This design was run with modified .lib files in place of the original ASAP7 PDK's. Gate delays, capacitances and power were changed (see the excerpt below), so these are not the results of the original ASAP7. The PDK's .lef, .gds and wire RC files are unchanged.

### config.mk
export PLATFORM = asap7
export DESIGN_NAME = seg_scan_driver
export DESIGN_NICKNAME = d
export VERILOG_FILES = /design/src/rtl/seg_scan_driver.sv
export SDC_FILE = /design/constraint.sdc
export NUM_CORES = 1
export LEC_CHECK = 0
export BUFFER_PORTS_ARGS = -buffer_cell BUFx2_ASAP7_75t_R
export CORE_UTILIZATION = 58
export CORNER = WC
export CTS_CLUSTER_SIZE = 24
export DETAILED_ROUTE_END_ITERATION = 6
export PLACE_DENSITY = 0.9
export SKIP_LAST_GASP = 1
export SYNTH_ARGS = -nofsm -noshare
export SYNTH_HDL_FRONTEND = slang
export SYNTH_SLANG_ARGS = --single-unit
export WC_NLDM_LIB_FILES = /design/modified/asap7sc7p5t_AO_RVT_SS_nldm_211120.lib /design/modified/asap7sc7p5t_INVBUF_RVT_SS_nldm_220122.lib /design/modified/asap7sc7p5t_OA_RVT_SS_nldm_211120.lib /design/modified/asap7sc7p5t_SIMPLE_RVT_SS_nldm_211120.lib /design/modified/asap7sc7p5t_SEQ_RVT_SS_nldm_220123.lib
### constraint.sdc
# times in ps, capacitances in fF
create_clock -name clk -period 425 [get_ports clk]
set_input_delay 21.25 -clock clk [delete_from_list [all_inputs] [get_ports clk]]
set_output_delay 21.25 -clock clk [all_outputs]
set_load 2 [all_outputs]
### src/rtl/seg_scan_driver.sv
// Four-digit multiplexed seven-segment scanner with registered, active-low anode/cathode outputs.
// Optional leading-zero blanking is enabled by defining SEG_LZ_BLANK_EN.
module seg_scan_driver #(
  parameter int REFRESH_DIV  = 100000,
  parameter int GUARD_CYCLES = 1000
) (
  input  logic       clk,
  input  logic       clr,
  input  logic       load,
  input  logic [3:0] dig1,
  input  logic [3:0] dig2,
  input  logic [3:0] dig3,
  input  logic [3:0] dig4,
  output logic [3:0] an,
  output logic [6:0] ca,
  output logic       frame_tick
);

  localparam int          CW      = (REFRESH_DIV > 2) ? $clog2(REFRESH_DIV) : 1;
  localparam logic [CW-1:0] CNT_TOP = CW'(REFRESH_DIV - 1);
  localparam logic [31:0] GUARD_U = GUARD_CYCLES;

  logic [CW-1:0] cnt_reg;
  logic [1:0]    idx_reg;
  logic [3:0]    shadow_reg [4];
  logic [3:0]    dig_in [4];
  logic [3:0]    an_reg;
  logic [6:0]    ca_reg;
  logic          wrap_reg;
  logic          frame_tick_reg;

  logic [3:0]    cur_digit;
  logic          guard_on;
  logic          blank_on;
  logic [3:0]    an_next;
  logic [6:0]    ca_next;

  assign dig_in[0] = dig1;
  assign dig_in[1] = dig2;
  assign dig_in[2] = dig3;
  assign dig_in[3] = dig4;

  // Shadow digits: clr has priority over load.
  generate
    for (genvar gi = 0; gi < 4; gi++) begin : g_shadow
      always_ff @(posedge clk) begin
        if (clr) begin
          shadow_reg[gi] <= 4'd0;
        end else if (load) begin
          shadow_reg[gi] <= dig_in[gi];
        end
      end
    end
  endgenerate

  function automatic logic [6:0] hex_to_seg(input logic [3:0] d);
    logic [6:0] s;
    case (d)
      4'h0: s = 7'b0000001;
      4'h1: s = 7'b1001111;
      4'h2: s = 7'b0010010;
      4'h3: s = 7'b0000110;
      4'h4: s = 7'b1001100;
      4'h5: s = 7'b0100100;
      4'h6: s = 7'b0100000;
      4'h7: s = 7'b0001111;
      4'h8: s = 7'b0000000;
      4'h9: s = 7'b0000100;
      4'hA: s = 7'b0001000;
      4'hB: s = 7'b1100000;
      4'hC: s = 7'b0110001;
      4'hD: s = 7'b1000010;
      4'hE: s = 7'b0110000;
      default: s = 7'b0111000;
    endcase
    return s;
  endfunction

  always_comb begin
    cur_digit = shadow_reg[idx_reg];
    guard_on  = (32'(cnt_reg) < GUARD_U);
    blank_on  = 1'b0;
`ifdef SEG_LZ_BLANK_EN
    // A slot blanks only when it and every more-significant digit are zero.
    case (idx_reg)
      2'd0: blank_on = (shadow_reg[0] == 4'd0);
      2'd1: blank_on = (shadow_reg[0] == 4'd0) && (shadow_reg[1] == 4'd0);
      2'd2: blank_on = (shadow_reg[0] == 4'd0) && (shadow_reg[1] == 4'd0) &&
                       (shadow_reg[2] == 4'd0);
      default: blank_on = 1'b0;
    endcase
`endif
    an_next = 4'b1111;
    ca_next = 7'b1111111;
    if (!guard_on && !blank_on) begin
      an_next = ~(4'b1000 >> idx_reg);
      ca_next = hex_to_seg(cur_digit);
    end
  end

  // wrap_reg marks that idx just rolled 3->0, so the following output cycle is the first of a new frame.
  always_ff @(posedge clk) begin
    if (clr) begin
      cnt_reg        <= '0;
      idx_reg        <= 2'd0;
      an_reg         <= 4'b1111;
      ca_reg         <= 7'b1111111;
      wrap_reg       <= 1'b0;
      frame_tick_reg <= 1'b0;
    end else begin
      an_reg         <= an_next;
      ca_reg         <= ca_next;
      frame_tick_reg <= wrap_reg;
      if (cnt_reg == CNT_TOP) begin
        cnt_reg  <= '0;
        idx_reg  <= idx_reg + 2'd1;
        wrap_reg <= (idx_reg == 2'd3);
      end else begin
        cnt_reg  <= cnt_reg + CW'(1);
        wrap_reg <= 1'b0;
      end
    end
  end

  assign an         = an_reg;
  assign ca         = ca_reg;
  assign frame_tick = frame_tick_reg;

endmodule

### asap7_excerpts/config.mk
# Excerpt of asap7/config.mk
# The design's config.mk overrides what is set with ?=.
export DONT_USE_CELLS          = *x1p*_ASAP7* *xp*_ASAP7*
export DONT_USE_CELLS          += SDF* ICG*
export MIN_ROUTING_LAYER       ?= M2
export MIN_CLK_ROUTING_LAYER   ?= M4
export MAX_ROUTING_LAYER       ?= M7
### asap7_excerpts/tech.lef
# Excerpt of asap7/lef/asap7_tech_1x_201209.lef
LAYER M2
  TYPE ROUTING ;
  DIRECTION HORIZONTAL ;
  WIDTH 0.018 ;
  PITCH 0.045 0.036 ;
END M2
LAYER M3
  TYPE ROUTING ;
  DIRECTION VERTICAL ;
  PITCH 0.036 ;
  WIDTH 0.018 ;
END M3
LAYER M4
  TYPE ROUTING ;
  DIRECTION HORIZONTAL ;
  PITCH 0.048 ;
  WIDTH 0.024 ;
END M4
LAYER M5
  TYPE ROUTING ;
  DIRECTION VERTICAL ;
  PITCH 0.048 ;
  WIDTH 0.024 ;
END M5
LAYER M6
  TYPE ROUTING ;
  DIRECTION HORIZONTAL ;
  PITCH 0.064 ;
  WIDTH 0.032 ;
END M6
LAYER M7
  TYPE ROUTING ;
  DIRECTION VERTICAL ;
  PITCH 0.064 ;
  WIDTH 0.032 ;
  TYPE ROUTING ;
  DIRECTION VERTICAL ;
END M7
# Excerpt of asap7/lef/asap7sc7p5t_28_R_1x_220121a.lef
SITE asap7sc7p5t
  CLASS CORE ;
  SIZE 0.054 BY 0.270 ;
END asap7sc7p5t
### asap7_excerpts/setRC.tcl
# Excerpt of asap7/setRC.tcl
# Resistance in kohm and capacitance in fF, per um of wire. Final timing uses extracted values instead.
set_layer_rc -layer M2 -resistance 4.62311E-02 -capacitance 1.84542E-01
set_layer_rc -layer M3 -resistance 3.63251E-02 -capacitance 1.53955E-01
set_layer_rc -layer M4 -resistance 2.03083E-02 -capacitance 1.89434E-01
set_layer_rc -layer M5 -resistance 1.93005E-02 -capacitance 1.71593E-01
set_layer_rc -layer M6 -resistance 1.18619E-02 -capacitance 1.76146E-01
set_layer_rc -layer M7 -resistance 1.25311E-02 -capacitance 1.47030E-01
set_wire_rc -signal -resistance 3.23151E-02 -capacitance 1.73323E-01
set_wire_rc -clock -resistance 5.13971E-02 -capacitance 1.44549E-01
### asap7_excerpts/modified/cells.lib
/* modified .lib (not the original values) */
/* Excerpt of the modified library that the flow read. It holds, for a selection of cell families,
   the type with the most total area after synthesis of the first run. It also covers part of the
   worst setup path after layout of the first run. Delay tables are given for some arcs of that
   path, cut to the rows and columns near its slews and loads. Where several tables fit an arc's
   edges, the slowest sets its delay; tables that set no delay on this path are left out. Further
   tables are examples, with their first few index points only. All files have the units and
   conditions of the first. Other cells, attributes and tables are omitted. */
/* /design/modified/asap7sc7p5t_AO_RVT_SS_nldm_211120.lib (modified) */
library (asap7sc7p5t_AO_RVT_SS_nldm_211120) {
  delay_model : table_lookup;
  capacitive_load_unit (1,ff);
  leakage_power_unit : "1pW";
  time_unit : "1ps";
  voltage_unit : "1V";
  input_threshold_pct_fall : 50;
  input_threshold_pct_rise : 50;
  nom_voltage : 0.63;
  output_threshold_pct_fall : 50;
  output_threshold_pct_rise : 50;
  slew_lower_threshold_pct_fall : 10;
  slew_lower_threshold_pct_rise : 10;
  slew_upper_threshold_pct_fall : 90;
  slew_upper_threshold_pct_rise : 90;
  lu_table_template (delay_template_7x7_x1) {
    variable_1 : input_net_transition;
    variable_2 : total_output_net_capacitance;
  }
  cell (AO211x2_ASAP7_75t_R) {
    area : 0.23328;
    leakage_power () {
      value : 3016.55;
    }
    pin (Y) {
      direction : output;
      function : "(A1 * A2) + (B) + (C)";
      max_capacitance : 92.16;
      timing () {
        related_pin : "A1";
        timing_sense : positive_unate;
        timing_type : combinational;
        cell_rise (delay_template_7x7_x1) {
          index_1 ("5, 10, 20");
          index_2 ("1.44, 2.88, 5.76");
          values ( \
            "27.1267, 31.4555, 38.8475", \
            "28.121, 32.4473, 39.8421", \
            "30.2778, 34.6003, 41.9918" \
          );
        }
      }
    }
    pin (A1) {
      direction : input;
      capacitance : 0.902592;
      rise_capacitance : 0.892896;
      fall_capacitance : 0.902592;
    }
    pin (A2) {
      direction : input;
      capacitance : 0.849556;
      rise_capacitance : 0.844731;
      fall_capacitance : 0.849556;
    }
    pin (B) {
      direction : input;
      capacitance : 0.821762;
      rise_capacitance : 0.812679;
      fall_capacitance : 0.821762;
    }
    pin (C) {
      direction : input;
      capacitance : 0.86427;
      rise_capacitance : 0.86427;
      fall_capacitance : 0.862058;
    }
  }
}
/* /design/modified/asap7sc7p5t_INVBUF_RVT_SS_nldm_220122.lib (modified) */
library (asap7sc7p5t_INVBUF_RVT_SS_nldm_211120) {
  lu_table_template (delay_template_7x7_x1) {
    variable_1 : input_net_transition;
    variable_2 : total_output_net_capacitance;
  }
  cell (BUFx2_ASAP7_75t_R) {
    area : 0.0729;
    leakage_power () {
      value : 3187.17;
    }
    pin (Y) {
      direction : output;
      function : "A";
      max_capacitance : 92.16;
      timing () {
        related_pin : "A";
        timing_sense : positive_unate;
        timing_type : combinational;
        cell_rise (delay_template_7x7_x1) {
          index_1 ("5, 10, 20");
          index_2 ("1.44, 2.88, 5.76");
          values ( \
            "15.1324, 18.417, 24.4065", \
            "16.3086, 19.6079, 25.5358", \
            "18.5361, 21.8056, 27.8007" \
          );
        }
      }
    }
    pin (A) {
      direction : input;
      capacitance : 0.6078;
      rise_capacitance : 0.6078;
      fall_capacitance : 0.60765;
    }
  }
  cell (INVx1_ASAP7_75t_R) {
    area : 0.04374;
    leakage_power () {
      value : 1209.24;
    }
    pin (Y) {
      direction : output;
      function : "!A";
      max_capacitance : 46.08;
      timing () {
        related_pin : "A";
        timing_sense : negative_unate;
        timing_type : combinational;
        cell_rise (delay_template_7x7_x1) {
          index_1 ("5, 10, 20");
          index_2 ("0.72, 1.44");
          values ( \
            "6.2597, 9.21268", \
            "7.37447, 10.3478", \
            "9.5823, 12.6181" \
          );
        }
      }
    }
    pin (A) {
      direction : input;
      capacitance : 0.578766;
      rise_capacitance : 0.578766;
      fall_capacitance : 0.578112;
    }
  }
}
/* /design/modified/asap7sc7p5t_OA_RVT_SS_nldm_211120.lib (modified) */
library (asap7sc7p5t_OA_RVT_SS_nldm_211120) {
  lu_table_template (delay_template_7x7_x1) {
    variable_1 : input_net_transition;
    variable_2 : total_output_net_capacitance;
  }
  power_lut_template (power_template_7x7_x1) {
    variable_1 : input_transition_time;
    variable_2 : total_output_net_capacitance;
  }
  cell (OA211x2_ASAP7_75t_R) {
    area : 0.11664;
    leakage_power () {
      value : 2177.38;
    }
    pin (Y) {
      direction : output;
      function : "(A1 * B * C) + (A2 * B * C)";
      max_capacitance : 92.16;
      timing () {
        related_pin : "A1";
        timing_sense : positive_unate;
        timing_type : combinational;
        cell_rise (delay_template_7x7_x1) {
          index_1 ("5, 10, 20");
          index_2 ("1.44, 2.88, 5.76");
          values ( \
            "33.6722, 39.479, 49.1991", \
            "34.907, 40.6996, 50.4315", \
            "37.5426, 43.3521, 53.067" \
          );
        }
      }
      internal_power () {
        related_pin : "C";
        when : "(!A1 * A2 * B)";
        rise_power (power_template_7x7_x1) {
          index_1 ("5, 10");
          index_2 ("1.44, 2.88");
          values ( \
            "0.229284, 0.235293", \
            "0.228206, 0.234232" \
          );
        }
      }
    }
    pin (A1) {
      direction : input;
      capacitance : 0.601849;
      rise_capacitance : 0.598572;
      fall_capacitance : 0.601849;
    }
    pin (A2) {
      direction : input;
      capacitance : 0.640266;
      rise_capacitance : 0.640266;
      fall_capacitance : 0.639667;
    }
    pin (B) {
      direction : input;
      capacitance : 0.485373;
      rise_capacitance : 0.485373;
      fall_capacitance : 0.478714;
    }
    pin (C) {
      direction : input;
      capacitance : 0.498957;
      rise_capacitance : 0.498957;
      fall_capacitance : 0.489798;
    }
  }
}
/* /design/modified/asap7sc7p5t_SIMPLE_RVT_SS_nldm_211120.lib (modified) */
library (asap7sc7p5t_SIMPLE_RVT_SS_nldm_211120) {
  lu_table_template (delay_template_7x7_x1) {
    variable_1 : input_net_transition;
    variable_2 : total_output_net_capacitance;
  }
  power_lut_template (power_template_7x7_x1) {
    variable_1 : input_transition_time;
    variable_2 : total_output_net_capacitance;
  }
  cell (AND2x4_ASAP7_75t_R) {
    area : 0.1458;
    pin (Y) {
      direction : output;
      function : "(A * B)";
      max_capacitance : 184.32;
      timing () {
        related_pin : "B";
        timing_sense : positive_unate;
        timing_type : combinational;
        cell_rise (delay_template_7x7_x1) {
          index_1 ("10, 20, 40");
          index_2 ("2.88, 5.76");
          values ( \
            "22.9805, 27.5342", \
            "25.6832, 30.2222", \
            "30.6735, 35.2037" \
          );
        }
      }
    }
    pin (A) {
      direction : input;
      capacitance : 1.26724;
      rise_capacitance : 1.26724;
      fall_capacitance : 1.24124;
    }
    pin (B) {
      direction : input;
      capacitance : 1.21678;
      rise_capacitance : 1.21606;
      fall_capacitance : 1.21678;
    }
  }
  cell (AND3x1_ASAP7_75t_R) {
    area : 0.08748;
    leakage_power () {
      value : 2382.32;
    }
    pin (Y) {
      direction : output;
      function : "(A * B * C)";
      max_capacitance : 46.08;
    }
    pin (A) {
      direction : input;
      capacitance : 0.729728;
      rise_capacitance : 0.727571;
      fall_capacitance : 0.729728;
    }
    pin (B) {
      direction : input;
      capacitance : 0.679807;
      rise_capacitance : 0.679807;
      fall_capacitance : 0.667639;
    }
    pin (C) {
      direction : input;
      capacitance : 0.678756;
      rise_capacitance : 0.678756;
      fall_capacitance : 0.664237;
    }
  }
  cell (MAJx2_ASAP7_75t_R) {
    area : 0.13122;
    leakage_power () {
      value : 3740;
    }
    pin (Y) {
      direction : output;
      function : "(A * B) + (A * C) + (B * C)";
      max_capacitance : 92.16;
      timing () {
        related_pin : "A";
        timing_sense : positive_unate;
        timing_type : combinational;
        cell_rise (delay_template_7x7_x1) {
          index_1 ("5, 10");
          index_2 ("1.44, 2.88, 5.76");
          values ( \
            "17.1234, 20.3037, 25.8111", \
            "17.9471, 21.1186, 26.6327" \
          );
        }
      }
    }
    pin (A) {
      direction : input;
      capacitance : 0.655938;
      rise_capacitance : 0.655601;
      fall_capacitance : 0.655938;
    }
    pin (B) {
      direction : input;
      capacitance : 1.23455;
      rise_capacitance : 1.22464;
      fall_capacitance : 1.23455;
    }
    pin (C) {
      direction : input;
      capacitance : 1.04149;
      rise_capacitance : 1.04149;
      fall_capacitance : 1.03948;
    }
  }
  cell (NAND2x1_ASAP7_75t_R) {
    area : 0.08748;
    leakage_power () {
      value : 1570.65;
    }
    pin (Y) {
      direction : output;
      function : "(!A) + (!B)";
      max_capacitance : 46.08;
      timing () {
        related_pin : "A";
        timing_sense : negative_unate;
        timing_type : combinational;
        cell_rise (delay_template_7x7_x1) {
          index_1 ("5, 10");
          index_2 ("0.72, 1.44, 2.88");
          values ( \
            "12.9827, 17.0994, 25.1592", \
            "14.4088, 18.5608, 26.6541" \
          );
        }
      }
      internal_power () {
        related_pin : "B";
        rise_power (power_template_7x7_x1) {
          index_1 ("5, 10, 20");
          index_2 ("0.72, 1.44, 2.88");
          values ( \
            "0.28025, 0.289015, 0.295392", \
            "0.26874, 0.279716, 0.287318", \
            "0.259802, 0.265722, 0.276805" \
          );
        }
      }
    }
    pin (A) {
      direction : input;
      capacitance : 1.05438;
      rise_capacitance : 1.05438;
      fall_capacitance : 1.01736;
    }
    pin (B) {
      direction : input;
      capacitance : 1.05387;
      rise_capacitance : 1.05376;
      fall_capacitance : 1.05387;
    }
  }
  cell (NOR2x1_ASAP7_75t_R) {
    area : 0.08748;
    leakage_power () {
      value : 1176.7;
    }
    pin (Y) {
      direction : output;
      function : "(!A * !B)";
      max_capacitance : 46.08;
      timing () {
        related_pin : "A";
        timing_sense : negative_unate;
        timing_type : combinational;
        cell_rise (delay_template_7x7_x1) {
          index_1 ("5, 10, 20");
          index_2 ("0.72, 1.44, 2.88");
          values ( \
            "9.62184, 12.8304, 19.1775", \
            "10.748, 13.9804, 20.3536", \
            "12.6975, 15.954, 22.366" \
          );
        }
      }
    }
    pin (A) {
      direction : input;
      capacitance : 1.20346;
      rise_capacitance : 1.16876;
      fall_capacitance : 1.20346;
    }
    pin (B) {
      direction : input;
      capacitance : 1.22324;
      rise_capacitance : 1.22324;
      fall_capacitance : 1.22103;
    }
  }
  cell (OR3x1_ASAP7_75t_R) {
    area : 0.08748;
    leakage_power () {
      value : 1994.89;
    }
    pin (Y) {
      direction : output;
      function : "(A) + (B) + (C)";
      max_capacitance : 46.08;
    }
    pin (A) {
      direction : input;
      capacitance : 0.680982;
      rise_capacitance : 0.680982;
      fall_capacitance : 0.680064;
    }
    pin (B) {
      direction : input;
      capacitance : 0.63352;
      rise_capacitance : 0.625343;
      fall_capacitance : 0.63352;
    }
    pin (C) {
      direction : input;
      capacitance : 0.634166;
      rise_capacitance : 0.623088;
      fall_capacitance : 0.634166;
    }
  }
  cell (OR4x2_ASAP7_75t_R) {
    area : 0.11664;
    pin (Y) {
      direction : output;
      function : "(A) + (B) + (C) + (D)";
      max_capacitance : 92.16;
      timing () {
        related_pin : "B";
        timing_sense : positive_unate;
        timing_type : combinational;
        cell_fall (delay_template_7x7_x1) {
          index_1 ("40, 80");
          index_2 ("1.44, 2.88, 5.76");
          values ( \
            "53.2452, 58.5264, 66.7405", \
            "59.3909, 64.6499, 72.815" \
          );
        }
      }
    }
    pin (A) {
      direction : input;
      capacitance : 0.684982;
      rise_capacitance : 0.684982;
      fall_capacitance : 0.681428;
    }
    pin (B) {
      direction : input;
      capacitance : 0.629632;
      rise_capacitance : 0.622485;
      fall_capacitance : 0.629632;
    }
    pin (C) {
      direction : input;
      capacitance : 0.626691;
      rise_capacitance : 0.618263;
      fall_capacitance : 0.626691;
    }
    pin (D) {
      direction : input;
      capacitance : 0.648873;
      rise_capacitance : 0.637286;
      fall_capacitance : 0.648873;
    }
  }
  cell (OR5x1_ASAP7_75t_R) {
    area : 0.11664;
    pin (Y) {
      direction : output;
      function : "(A) + (B) + (C) + (D) + (E)";
      max_capacitance : 46.08;
      timing () {
        related_pin : "E";
        timing_sense : positive_unate;
        timing_type : combinational;
        cell_fall (delay_template_7x7_x1) {
          index_1 ("20, 40");
          index_2 ("1.44, 2.88, 5.76");
          values ( \
            "58.1722, 66.219, 79.2302", \
            "60.3895, 68.4577, 81.4529" \
          );
        }
      }
    }
    pin (A) {
      direction : input;
      capacitance : 0.598992;
      rise_capacitance : 0.598992;
      fall_capacitance : 0.59641;
    }
    pin (B) {
      direction : input;
      capacitance : 0.539076;
      rise_capacitance : 0.531344;
      fall_capacitance : 0.539076;
    }
    pin (C) {
      direction : input;
      capacitance : 0.537161;
      rise_capacitance : 0.527094;
      fall_capacitance : 0.537161;
    }
    pin (D) {
      direction : input;
      capacitance : 0.538748;
      rise_capacitance : 0.526891;
      fall_capacitance : 0.538748;
    }
    pin (E) {
      direction : input;
      capacitance : 0.584871;
      rise_capacitance : 0.571788;
      fall_capacitance : 0.584871;
    }
  }
  cell (OR5x2_ASAP7_75t_R) {
    area : 0.13122;
    pin (Y) {
      direction : output;
      function : "(A) + (B) + (C) + (D) + (E)";
      max_capacitance : 92.16;
      timing () {
        related_pin : "D";
        timing_sense : positive_unate;
        timing_type : combinational;
        cell_fall (delay_template_7x7_x1) {
          index_1 ("40, 80, 160");
          index_2 ("2.88, 5.76, 11.52");
          values ( \
            "72.0842, 81.1526, 95.3971", \
            "76.2293, 85.3121, 99.5414", \
            "82.8288, 91.9814, 106.483" \
          );
        }
      }
    }
    pin (A) {
      direction : input;
      capacitance : 0.598149;
      rise_capacitance : 0.598149;
      fall_capacitance : 0.589448;
    }
    pin (B) {
      direction : input;
      capacitance : 0.535771;
      rise_capacitance : 0.531342;
      fall_capacitance : 0.535771;
    }
    pin (C) {
      direction : input;
      capacitance : 0.533722;
      rise_capacitance : 0.526795;
      fall_capacitance : 0.533722;
    }
    pin (D) {
      direction : input;
      capacitance : 0.536629;
      rise_capacitance : 0.527316;
      fall_capacitance : 0.536629;
    }
    pin (E) {
      direction : input;
      capacitance : 0.583446;
      rise_capacitance : 0.571192;
      fall_capacitance : 0.583446;
    }
  }
  cell (XNOR2x2_ASAP7_75t_R) {
    area : 0.16038;
    leakage_power () {
      value : 3181.56;
    }
    pin (Y) {
      direction : output;
      function : "(A * B) + (!A * !B)";
      max_capacitance : 92.16;
    }
    pin (A) {
      direction : input;
      capacitance : 1.236;
      rise_capacitance : 1.23489;
      fall_capacitance : 1.236;
    }
    pin (B) {
      direction : input;
      capacitance : 1.17654;
      rise_capacitance : 1.17654;
      fall_capacitance : 1.0599;
    }
  }
  cell (XOR2x2_ASAP7_75t_R) {
    area : 0.16038;
    pin (Y) {
      direction : output;
      function : "(A * !B) + (!A * B)";
      max_capacitance : 92.16;
      timing () {
        related_pin : "B";
        timing_sense : negative_unate;
        timing_type : combinational;
        when : "A";
        cell_rise (delay_template_7x7_x1) {
          index_1 ("20, 40, 80");
          index_2 ("1.44, 2.88");
          values ( \
            "50.0942, 55.7183", \
            "56.3373, 61.9459", \
            "65.6477, 71.2422" \
          );
        }
      }
    }
    pin (A) {
      direction : input;
      capacitance : 1.16074;
      rise_capacitance : 1.0734;
      fall_capacitance : 1.16074;
    }
    pin (B) {
      direction : input;
      capacitance : 1.23458;
      rise_capacitance : 1.23458;
      fall_capacitance : 1.22362;
    }
  }
}
/* /design/modified/asap7sc7p5t_SEQ_RVT_SS_nldm_220123.lib (modified) */
library (asap7sc7p5t_SEQ_RVT_SS_nldm_220123) {
  lu_table_template (delay_template_7x7) {
    variable_1 : input_net_transition;
    variable_2 : total_output_net_capacitance;
  }
  power_lut_template (passive_power_template_7x1) {
    variable_1 : input_transition_time;
  }
  cell (DFFHQNx1_ASAP7_75t_R) {
    area : 0.2916;
    leakage_power () {
      value : 3211.2;
    }
    pin (QN) {
      direction : output;
      function : "IQN";
      max_capacitance : 46.08;
      timing () {
        related_pin : "CLK";
        timing_sense : non_unate;
        timing_type : rising_edge;
        cell_fall (delay_template_7x7) {
          index_1 ("40, 80");
          index_2 ("1.44, 2.88, 5.76, 11.52");
          values ( \
            "67.1299, 76.9432, 91.2353, 114.632", \
            "75.1028, 84.912, 99.2025, 122.607" \
          );
        }
      }
    }
    pin (CLK) {
      direction : input;
      capacitance : 0.634226;
      rise_capacitance : 0.634125;
      fall_capacitance : 0.634226;
      internal_power () {
        when : "(!D * !QN)";
        fall_power (passive_power_template_7x1) {
          index_1 ("5, 10");
          values ( \
            "0.681466, 0.67829" \
          );
        }
      }
    }
    pin (D) {
      direction : input;
      capacitance : 0.745111;
      rise_capacitance : 0.745111;
      fall_capacitance : 0.736493;
    }
    ff (IQN,IQNN) {
      clocked_on : "CLK";
      next_state : "!D";
    }
  }
}
(results with the modified .lib)
# Word level (Yosys, flattened, before mapping)
# Memory sizes are Yosys's and may differ from the RTL's. A register that Yosys moved wholly into a read port is not among the register bits.
# Index checks and enable logic that the tools add are counted.
# Widths: inputs -> output; s select.
# classes
addsub,2
magnitude_cmp,1
eq_ne,2
shifts,1
muxes,11
bitwise,6
reduce_logical,3
# ops
op,n
$add 17x1->17 const B,1
$eq 17x17->1 const B,1
$lt 17x10->1 const B,1
$mux 4,4
$reduce_or 2->1,3
$mux 1,5
$mux 2,2
$not 4->4,1
$or 1x1->1,4
$shr 4x2->4 const A,1
$add 2x1->2 const B,1
$eq 2x2->1 const B,1
$not 1->1,1
# word_totals
register_bits,25
mem_bits_rw,16
rom_bits,112
input_bits,19
out_inout_bits,12
word_cells,33
mem_count,2
# memory_table
memory,words,word_bits,read_ports,rd_ports_with_merged_regs,write_ports,line_no,source
(name not given),16,7,1,1,0,58,case (d)
shadow_reg,4,4,1,1,4,25,logic [3:0] shadow_reg [4];

# Logic depth before layout (Yosys ltp)
# Gate-level depths: netlist of the first run.
# logic_depth
ltp_word,4
depth_mapped,7
mapped_depth_nobuf,5

# Worst setup path before layout of the first run
# Ideal clock, no wire load.
# synth_path
path_kind,reg2reg
from,register cnt_reg[0]
to,register cnt_reg[16]
setup_time_ps,20.3
arrival_time_ps,348.3
required_time_ps,404.7
setup_slack_ps,56.4
stages_incl_launch_ff,6
n_path_buf,0
synth_period_minus_slack_ps,368.6
cell_sequence,DFFHQNx1 > OR5x2 > OR4x2 > OR5x1 > XOR2x2 > AND2x4
# synth_between
elab_chain_len,2
elab_cells_between_ends,3
cone_classes,add/sub: 1; eq/ne: 1; reduce/logical: 1
# synth_lines
element,line_no,source
start: declaration,23,logic [CW-1:0] cnt_reg;
start signal: assignment,119,cnt_reg <= cnt_reg + CW'(1);
branches (longest 2 deep; another with $add 17x1->17),n/a,
# Several ways; the timed one is not identified.
# A chain may end at the register's enable or synchronous reset.

# Final worst setup path of the first run
# layout_path
from,register cnt_reg[1]
to,register cnt_reg[16]
# The elaborated chain is that of the path after synthesis.

# Use of the excerpt's cells after synthesis of the first run
# synth_cells_by_type
lib_cell,n,area_um2
DFFHQNx1,50,14.580
NAND2x1,34,2.974
OA211x2,24,2.799
AND3x1,15,1.312
INVx1,23,1.006
OR3x1,11,0.962
AO211x2,4,0.933
BUFx2,9,0.656
NOR2x1,5,0.437
XNOR2x2,2,0.321
XOR2x2,2,0.321
OR4x2,2,0.233
AND2x4,1,0.146
MAJx2,1,0.131
OR5x2,1,0.131
OR5x1,1,0.117
other types (14),59,6.488
all cells,244,33.549

# Slew, load and delay along the final worst setup path of the first run
# Extracted parasitics: loads include the wires, and delays are computed at the effective capacitance, not at the whole load.
# layout_path_start
path_kind,reg2reg
launch_clk_at_ps,56.7
# layout_arcs
lib_cell,pins,edges,input_wire_delay_ps,input_transition_ps,output_load_fF,cell_delay_ps
DFFHQNx1,CLK to QN,rise to fall,0.0,52.5,3.93,84.6
OR5x2,D to Y,fall to fall,0.1,50.0,5.50,81.1
OR4x2,B to Y,fall to fall,0.4,40.5,4.59,63.3
OR5x1,E to Y,fall to fall,0.4,33.7,2.01,62.8
XOR2x2,B to Y,fall to rise,0.2,29.5,1.24,52.3
AND2x4,B to Y,rise to rise,0.0,17.3,0.83,21.7
# layout_path_end
arrival_time_ps,423.7
required_time_ps,466.3
setup_slack_ps,42.6

(results with the modified .lib)
==> metrics.md, run 1 <==
| Metric | Value |
|---|---|
| Row cnt | `27` |
| Util after Layout | `70.4%` |
| Synthesized Nets | `263` |
| Main synth FF type | `DFFHQNx1` |
| Non-Filler Instances | `347` |
| CTS tree | `built` |
| ANT nets after route | `0` |
| Initial DRC count | `32` |
| RSZ-0062 raised after global routing | `no` |
| Status | `complete, no violations` |
| Pre-Repair DR Iteration Count | `4` |
| Max_cap viols | `0` |
| Crit. End Element | `flop` |
| Worst hold path class | `input pin to flop` |
| Most common cell after layout, fill and taps aside | `BUFx2` |
| Post-CTS sizing | `0` |
| Ys async rst share | `0%` |
| DR vias | `2231` |
| Mapped cell area | `33.5 sq um` |
| CP max FO | `7` |
| Die Y | `9.61 microns` |
| Clock Latency Late Sink | `57 ps` |
| Max Root-Sink Buffers | `2` |
| Max FFs per register | `17` |
| Area growth syn-to-layout | `15.6%` |
| Final slew viol count | `0` |
| Clock Skew | `8.51 ps` |
| Number of vias per cell | `6.43` |
| Die area | `92.3 sq um` |
| Register area share after synthesis | `43.5%` |
| Period Utilization, post-route | `90.0%` |
| Setup TNS | `0 ps` |
| Required @ worst endpoint | `466 ps` |
| Ant. Diodes | `0` |
| WS Path Type | `flop to flop` |
| Post-Route WL | `483 microns` |
| Seq cells post-synth | `50` |
| First-pass GRT wire length | `829 microns` |
| Clock Tree Root | `BUFx2` |
| Share of layout cells above drive strength 1 | `41.3%` |
| CP arrival | `424 ps` |
| Element type at the critical path start | `flop` |
| # Post-CTS Setup Buffers | `0` |
| Syn_area_per_cell | `0.137 sq um` |
| Power Dens Cells | `7110 nW/um^2` |
| Post-route DRC violation count | `0` |
| CTS sink cnt | `50` |
| Inst Count DP | `320` |
| CTS buffer count | `5` |
| LEAKAGE | `590 nW` |
| Vias in the first global route | `2017` |
| Most frequent cells in the layout | `BUFx2 (56), DFFHQNx1 (50), NAND2x1 (34)` |
| Final Wtd Congestion | `0.530` |
| Clock-pin slew on the worst setup and hold paths | `53 ps` |
| Min cycle time layout | `382 ps` |
| Cells after Synth | `244` |
| # IOs | `31` |
| H-Tree Depth | `2` |
| Highest Clock Rate | `2.62 GHz` |
| Largest net degree at the start of global routing | `33` |
| Placed Instance Area | `36.7 sq um` |
| Overall Power | `0.000276 W` |
| Layout net count | `311` |
| Core ar. | `55.1 sq um` |
| Die Wd | `9.61 microns` |
| Grt ovf | `0` |
| Final hold violations | `0` |
| YS warnings | `1` |
| Initial core utilization | `60.9%` |
| WL per Instance | `1.39 microns` |
| Final instance area | `38.8 sq um` |
| Cell variety after synth | `30` |
| GRT Total Usage | `6.90%` |
| Setup Viol. Count Final | `0` |
| Transition time of the tightest slew-check pin | `153 ps` |
| I/O Buffers | `30` |
| Rel. slew slack | `52.1%` |
| Detailed Place HPWL | `349 microns` |
| Worst vdd ir | `0.00171 V` |
## worst max-delay path: stages (launching register included)
cell and delay [ps]:
DFFHQNx1 85, OR5x2 81, OR4x2 63, OR5x1 63, XOR2x2 52, AND2x4 22
## synthesized netlist by cell type, types with 4 or more instances
cell | number | area [sq um]
AO221x1 | 6 | 0.875
INVx1 | 23 | 1.01
NAND2x1 | 34 | 2.97
AND4x1 | 4 | 0.408
OA211x2 | 24 | 2.80
OAI21x1 | 4 | 0.467
AOI211x1 | 5 | 0.875
AO211x2 | 4 | 0.933
AND2x2 | 14 | 1.22
BUFx2 | 9 | 0.656
OR2x2 | 7 | 0.612
OR4x1 | 5 | 0.510
DFFHQNx1 | 50 | 14.6
NOR2x1 | 5 | 0.437
AND3x1 | 15 | 1.31
OR3x1 | 11 | 0.962
## power breakdown
part / internal [W] / switching [W] / leakage, nW / total (W)
clock network: 0.0000295 / 0.0000416 / 17.4 / 0.0000712
registers: 0.000169 / 0.00000296 / 144 / 0.000172
logic: 0.0000204 / 0.0000119 / 429 / 0.0000328
## worst paths after layout
path                 endpoint  depth (start not counted)       start  slack [ps]
max               cnt_reg[16]                          5  cnt_reg[1]          43
min          shadow_reg[1][0]                          3     dig2[0]          14
max reg2reg       cnt_reg[16]                          5  cnt_reg[1]          43
min reg2reg        frame_tick                          2    wrap_reg          68
## final cells by class
cell class | count | area [sq um]
Fill cell | 268 | 16.3
Sequential cell | 50 | 14.6
Tap cell | 54 | 1.57
Clock inverter | 1 | 0.0729
Inverter | 23 | 1.01
Clock buffer | 7 | 0.612
Multi-Input combinational cell | 161 | 17.2
Timing Repair Buffer | 51 | 3.72
## cells by family (layout without fill, tap and decap cells)
family	Yosys count	count (layout)	share of synthesized area, %
simple gates	104	104	28.4
compound gates	52	52	20.6
flops	50	50	43.5
buf+inv	33	82	5.22
xor+xnor	4	4	1.91
fa+ha+maj	1	1	0.391
## what timing repair did
item	in CTS	in global routing
hold buffers	19	0
hold endpoints to repair	17	0
setup endpoints to repair	0	0
## per-layer routing
metal	vias up	track usage (%)	share of wire [%]	wire length (microns)
M1	953	-	-	-
M2	1178	15.4	41	197
M3	89	13.1	47	228
M4	11	3.01	9.1	44
M5	0	2.29	2.5	12
M6	0	0	0	0
M7	-	0	0	0
## stage by stage
step / hold WS, ps / setup slack, ps
3_3_place_gp: 40.7 / 53.6
6_report: 14.3 / 42.6
3_5_place_dp: 41.1 / 51.1
4_1_cts: 13.1 / 43.3
5_1_grt: 9.18 / 36.2
2_1_floorplan: 15.9 / 56.4
(Power assumes the default switching activity.)
==> inputs of run 2 (changes only) <==
Settings changed: HOLD_SLACK_MARGIN set to 15.0, PLACE_DENSITY 0.9 to unset, PLACE_DENSITY_LB_ADDON set to 0.15.
(results with the modified .lib)
==> metrics.md, run 2 (same netlist as run 1, synthesis figures left out) <==
| Metric | Value |
|---|---|
| Worst hold stages | `4 (+1)` |
| Die Wd | `9.61 microns (unchanged)` |
| Die Y | `9.61 microns (unchanged)` |
| WHS Endpoint | `shadow_reg[0][2]` |
| CP max FO | `7 (unchanged)` |
| Transition time of the tightest slew-check pin | `152 ps (-1.12 ps)` |
| Register-to-Register Setup Slack | `38 ps (-4 ps)` |
| Crit-path max cell delay | `85 ps (about the same)` |
| Max Root-Sink Buffers | `2 (unchanged)` |
| CTS sink cnt | `50 (unchanged)` |
| ANT nets after route | `0 (unchanged)` |
| R2R Path Start | `cnt_reg[1]` |
| Highest Clock Rate | `2.59 GHz (-1.1%)` |
| Rel. slew slack | `52.4% (+0.35 points)` |
| Setup TNS | `0 ps (unchanged)` |
| Die area | `92.3 sq um (unchanged)` |
| Largest net degree at the start of global routing | `33 (unchanged)` |
| GRT Total Usage | `7.74% (+0.84 points)` |
| RSZ-0062 raised after global routing | `no` |
| I/O Buffers | `30 (unchanged)` |
| Row cnt | `27 (unchanged)` |
| Post-route DRC violation count | `0 (unchanged)` |
| Post-CTS sizing | `0 (unchanged)` |
| Ant. Diodes | `0 (unchanged)` |
| WL per Instance | `1.49 microns (+7.0%)` |
| Hold_sp | `dig1[2]` |
| CTS tree | `built` |
| Element type at the critical path start | `flop` |
| Required @ worst endpoint | `466 ps (about the same)` |
| # Post-CTS Setup Buffers | `0 (unchanged)` |
| Pre-Repair DR Iteration Count | `4 (unchanged)` |
| Final hold violations | `0 (unchanged)` |
| Clock Tree Root | `BUFx2` |
| # IOs | `31 (unchanged)` |
| FF-to-FF path depth | `5 (unchanged)` |
| Final slew viol count | `0 (unchanged)` |
| Grt ovf | `0 (unchanged)` |
| Area growth syn-to-layout | `19.8%` |
| Final Wtd Congestion | `0.544 (+2.6%)` |
| Power Dens Cells | `6960 nW/um^2 (-2.2%)` |
| Post-Route WL | `545 microns (+13%)` |
| CP arrival | `428 ps (+4 ps)` |
| Number of vias per cell | `6.39 (-0.64%)` |
| Clock-pin slew on the worst setup and hold paths | `57 ps (+4 ps)` |
| LEAKAGE | `623 nW (+5.6%)` |
| Placed Instance Area | `36.9 sq um (+0.40%)` |
| WS Path Type | `flop to flop` |
| Status | `complete, no violations` |
| CTS buffer count | `5 (unchanged)` |
| Min cycle time layout | `387 ps (+4.20 ps)` |
| Core ar. | `55.1 sq um (unchanged)` |
| Most frequent cells in the layout | `BUFx2 (75), DFFHQNx1 (50), NAND2x1 (34)` |
| Slowest stage cell, crit path | `DFFHQNx1` |
| Setup Viol. Count Final | `0 (unchanged)` |
| Most common cell after layout, fill and taps aside | `BUFx2` |
| Initial core utilization | `60.9% (unchanged)` |
| Crit. End Element | `flop` |
| Cts hold-fix bufs | `36 (+17)` |
| Max_cap viols | `0 (unchanged)` |
| DR vias | `2338 (+4.8%)` |
| Period Utilization, post-route | `91.0% (+0.99 points)` |
| Clock Latency Late Sink | `58 ps (about the same)` |
| Final instance area | `40.2 sq um (+3.6%)` |
| Share of layout cells above drive strength 1 | `44.9% (+3.6 points)` |
| Vias in the first global route | `2158 (+7.0%)` |
| First-pass GRT wire length | `910 microns (+9.8%)` |
| Initial DRC count | `45 (+41%)` |
| Worst vdd ir | `0.00173 V (+0.96%)` |
| Max FFs per register | `17 (unchanged)` |
| Reg-to-Reg End | `cnt_reg[16]` |
| Detailed Place HPWL | `357 microns (+2.1%)` |
| Layout net count | `330 (+6.1%)` |
| H-Tree Depth | `2 (unchanged)` |
| Worst hold path class | `input pin to flop` |
| CP Cell Sequence | `OR5x2 -> OR4x2 -> OR5x1 -> XOR2x2 -> AND2x4` |
| Clock Skew | `8.49 ps (-0.0251 ps)` |
run 2: critical path, delay by kind of cell (launching register included):
family / cells / cell delay (ps)
DFF: 1 / 85
xor gates and xnor gates: 1 / 52
and+or+nand+nor: 4 / 230
run 2: report_power, final:
part | leakage [nW] | internal [W] | total [W] | switching (W)
Clock | 18.2 | 0.0000268 | 0.0000715 | 0.0000446
Combinational | 462 | 0.0000229 | 0.0000361 | 0.0000127
Sequential | 144 | 0.000169 | 0.000172 | 0.00000302
Total | 623 | 0.000219 | 0.000280 | 0.0000604
run 2: worst max path at each step:
stage	from	endpoint	slack, ps	cells past startpoint
2_1_floorplan	cnt_reg[0]	cnt_reg[16]	56	5
3_3_place_gp	cnt_reg[1]	cnt_reg[16]	53	5
3_5_place_dp	cnt_reg[1]	cnt_reg[16]	49	5
4_1_cts	cnt_reg[1]	cnt_reg[16]	39	5
5_1_grt	cnt_reg[1]	cnt_reg[16]	33	5
6_report	cnt_reg[1]	cnt_reg[16]	38	5
run 2: cell type report:
| type | instances | area (sq um) |
|---|---|---|
| clock buffer | 6 | 0.510 |
| clock inverter | 2 | 0.190 |
| fill | 258 | 14.9 |
| inverter | 23 | 1.01 |
| multi-input combinational | 161 | 17.2 |
| sequential | 50 | 14.6 |
| tap | 54 | 1.57 |
| timing repair buffer | 70 | 5.10 |
run 2: routing by layer:
layer | track usage (%) | wire length (microns)
M2 | 16.2 | 206
M5 | 2.24 | 13
M4 | 3.88 | 58
M7 | 0 | 0
M3 | 15.4 | 267
M6 | 0 | 0
run 2: stage by stage:
step           total power, W  util [%]  instances  hold slack [ps]  worst slack (ps)
4_1_cts              0.000280      72.9        366             25.5              39.5
6_report             0.000280      72.9        366             27.6              38.4
3_5_place_dp         0.000208      66.9        322             40.8              48.5
5_1_grt              0.000285      72.9        366             23.5              32.7
3_3_place_gp         0.000208      66.9        322             40.5              52.6
2_1_floorplan        0.000204         -        244             15.9              56.4
==> inputs of run 3 (changes only) <==
Settings changed: CORE_UTILIZATION 58 to 45.
Clock period 425 ps to 480 ps, I/O delays scaled along.
(results with the modified .lib)
==> metrics.md, run 3 (same netlist as run 1, synthesis figures left out) <==
| Metric | Value |
|---|---|
| Status | `complete, no violations` |
| Inst Count DP | `327 (+1.6%)` |
| Most frequent cells in the layout | `BUFx2 (72), DFFHQNx1 (50), NAND2x1 (34)` |
| Period Utilization, post-route | `80.2% (-11 points)` |
| Area growth syn-to-layout | `20.2%` |
| Fillers | `396 (+53%)` |
| Core ar. | `71.9 sq um (+30%)` |
| CP max FO | `7 (unchanged)` |
| CP Cell Sequence | `OR5x2 -> OR4x2 -> OR5x1 -> XOR2x2 -> AND2x4` |
| DR vias | `2318 (-0.86%)` |
| RSZ-0062 raised after global routing | `no` |
| Crit. End Element | `flop` |
| Final slew viol count | `0 (unchanged)` |
| Most common cell after layout, fill and taps aside | `BUFx2` |
| Worst hold slack | `28.5 ps (+0.868 ps)` |
| Layout net count | `327 (-0.91%)` |
| CP arrival | `427 ps (about the same)` |
| Worst vdd ir | `0.00194 V (+12%)` |
| WS Path Type | `flop to flop` |
| Detailed Place HPWL | `362 microns (+1.6%)` |
| Final hold violations | `0 (unchanged)` |
| Max_cap viols | `0 (unchanged)` |
| Ant. Diodes | `0 (unchanged)` |
| # IOs | `31 (unchanged)` |
| Post-route DRC violation count | `0 (unchanged)` |
| Max Root-Sink Buffers | `2 (unchanged)` |
| Non-Filler Instances | `371 (+1.4%)` |
| H-Tree Depth | `2 (unchanged)` |
| Initial core utilization | `46.7% (-14 points)` |
| Initial DRC count | `58 (+29%)` |
| Final Wtd Congestion | `0.541 (-0.48%)` |
| Die Y | `10.6 microns (+11%)` |
| Required @ worst endpoint | `522 ps (+56 ps)` |
| First-pass GRT wire length | `893 microns (-1.9%)` |
| Grt ovf | `0 (unchanged)` |
| Post-CTS sizing | `0 (unchanged)` |
| Die Wd | `10.6 microns (+11%)` |
| Setup Viol. Count Final | `0 (unchanged)` |
| Vias in the first global route | `2070 (-4.1%)` |
| I/O Buffers | `30 (unchanged)` |
| Number of vias per cell | `6.25 (-2.2%)` |
| Rel. slew slack | `50.1% (-2.4 points)` |
| Slowest stage cell, crit path | `DFFHQNx1` |
| Row cnt | `31 (+15%)` |
| CTS tree | `built` |
| Transition time of the tightest slew-check pin | `160 ps (+7.53 ps)` |
| Clock Skew | `7.70 ps (-0.781 ps)` |
| Post-Route WL | `516 microns (-5.3%)` |
| Max FFs per register | `17 (unchanged)` |
| Clock-pin slew on the worst setup and hold paths | `56 ps (-2 ps)` |
| WL per Instance | `1.39 microns (-6.6%)` |
| CTS sink cnt | `50 (unchanged)` |
| Clock Tree Root | `BUFx2` |
| LEAKAGE | `622 nW (-0.30%)` |
| Share of layout cells above drive strength 1 | `44.3% (-0.54 points)` |
| Element type at the critical path start | `flop` |
| CTS buffer count | `5 (unchanged)` |
| ANT nets after route | `0 (unchanged)` |
| Clock Latency Late Sink | `58 ps (about the same)` |
| Pre-Repair DR Iteration Count | `2 (-2)` |
| Setup TNS | `0 ps (unchanged)` |
| Die area | `113 sq um (+23%)` |
| Highest Clock Rate | `2.60 GHz (+0.38%)` |
| Min cycle time layout | `385 ps (-1.47 ps)` |
| Power Dens Cells | `6410 nW/um^2 (-7.8%)` |
| Largest net degree at the start of global routing | `24 (-27%)` |
| Util after Layout | `56.1% (-17 points)` |
| GRT Total Usage | `5.94% (-1.8 points)` |
| Worst hold path class | `input pin to flop` |
| Crit-path max cell delay | `89 ps (+4 ps)` |
-- run 3: cell count changes in the layout (fill, tap and decap cells not counted) --
cell / previous run / this run
BUFx6f: 1 / 0
INVx3: 1 / 0
BUFx4: 0 / 2
BUFx12f: 0 / 1
BUFx2: 75 / 72
INVx6: 1 / 0
-- run 3: worst max-delay path: cells and delay by family (launching register included) --
| kind | cells | cell delay (ps) |
|---|---|---|
| xor+xnor | 1 | 52 |
| flops | 1 | 89 |
| simple gates | 4 | 228 |
-- run 3: final timing paths --
check | end | depth (start not counted) | slack [ps] | start
setup / recovery | cnt_reg[16] | 5 | 95 | cnt_reg[0]
setup reg to reg | cnt_reg[16] | 5 | 95 | cnt_reg[0]
hold reg to reg | frame_tick | 2 | 67 | wrap_reg
hold / removal | shadow_reg[3][3] | 3 | 28 | load
-- run 3: power breakdown --
part	switching [W]	internal, W	total [W]
Clock	0.0000389	0.0000361	0.0000749
Sequential	0.00000284	0.000149	0.000152
Combinational	0.0000107	0.0000200	0.0000312
-- run 3: metrics by stage --
| step | cell area (sq um) | power, W | setup slack, ps |
|---|---|---|---|
| floorplan | 33.5 | 0.000180 | 111 |
| global placement | 36.9 | 0.000184 | 104 |
| detailed placement | 36.9 | 0.000184 | 102 |
| CTS | 40.3 | 0.000260 | 93.6 |
| global route | 40.3 | 0.000264 | 86.0 |
| finish | 40.3 | 0.000259 | 94.9 |
-- run 3: routing by layer --
metal,global-route usage (%),wire [microns]
M2,14.0,228
M3,10.6,229
M4,2.88,46
M5,1.76,12
M6,0,0
M7,0,0
-- run 3: area by class of cell --
type / instances / area (sq um) / share of cell area (%)
Timing Repair Buffer: 67 / 4.88 / 12.1
Inverter: 23 / 1.01 / 2.49
Clock buffer: 8 / 0.831 / 2.06
Multi-Input combinational cell: 161 / 17.2 / 42.7
Tap cell: 62 / 1.81 / 4.48
Sequential cell: 50 / 14.6 / 36.2
-- run 3: repair_timing --
action	in CTS	in global routing
hold endpoints to repair	19	1
setup buffers	0	0
hold buffers	35	1
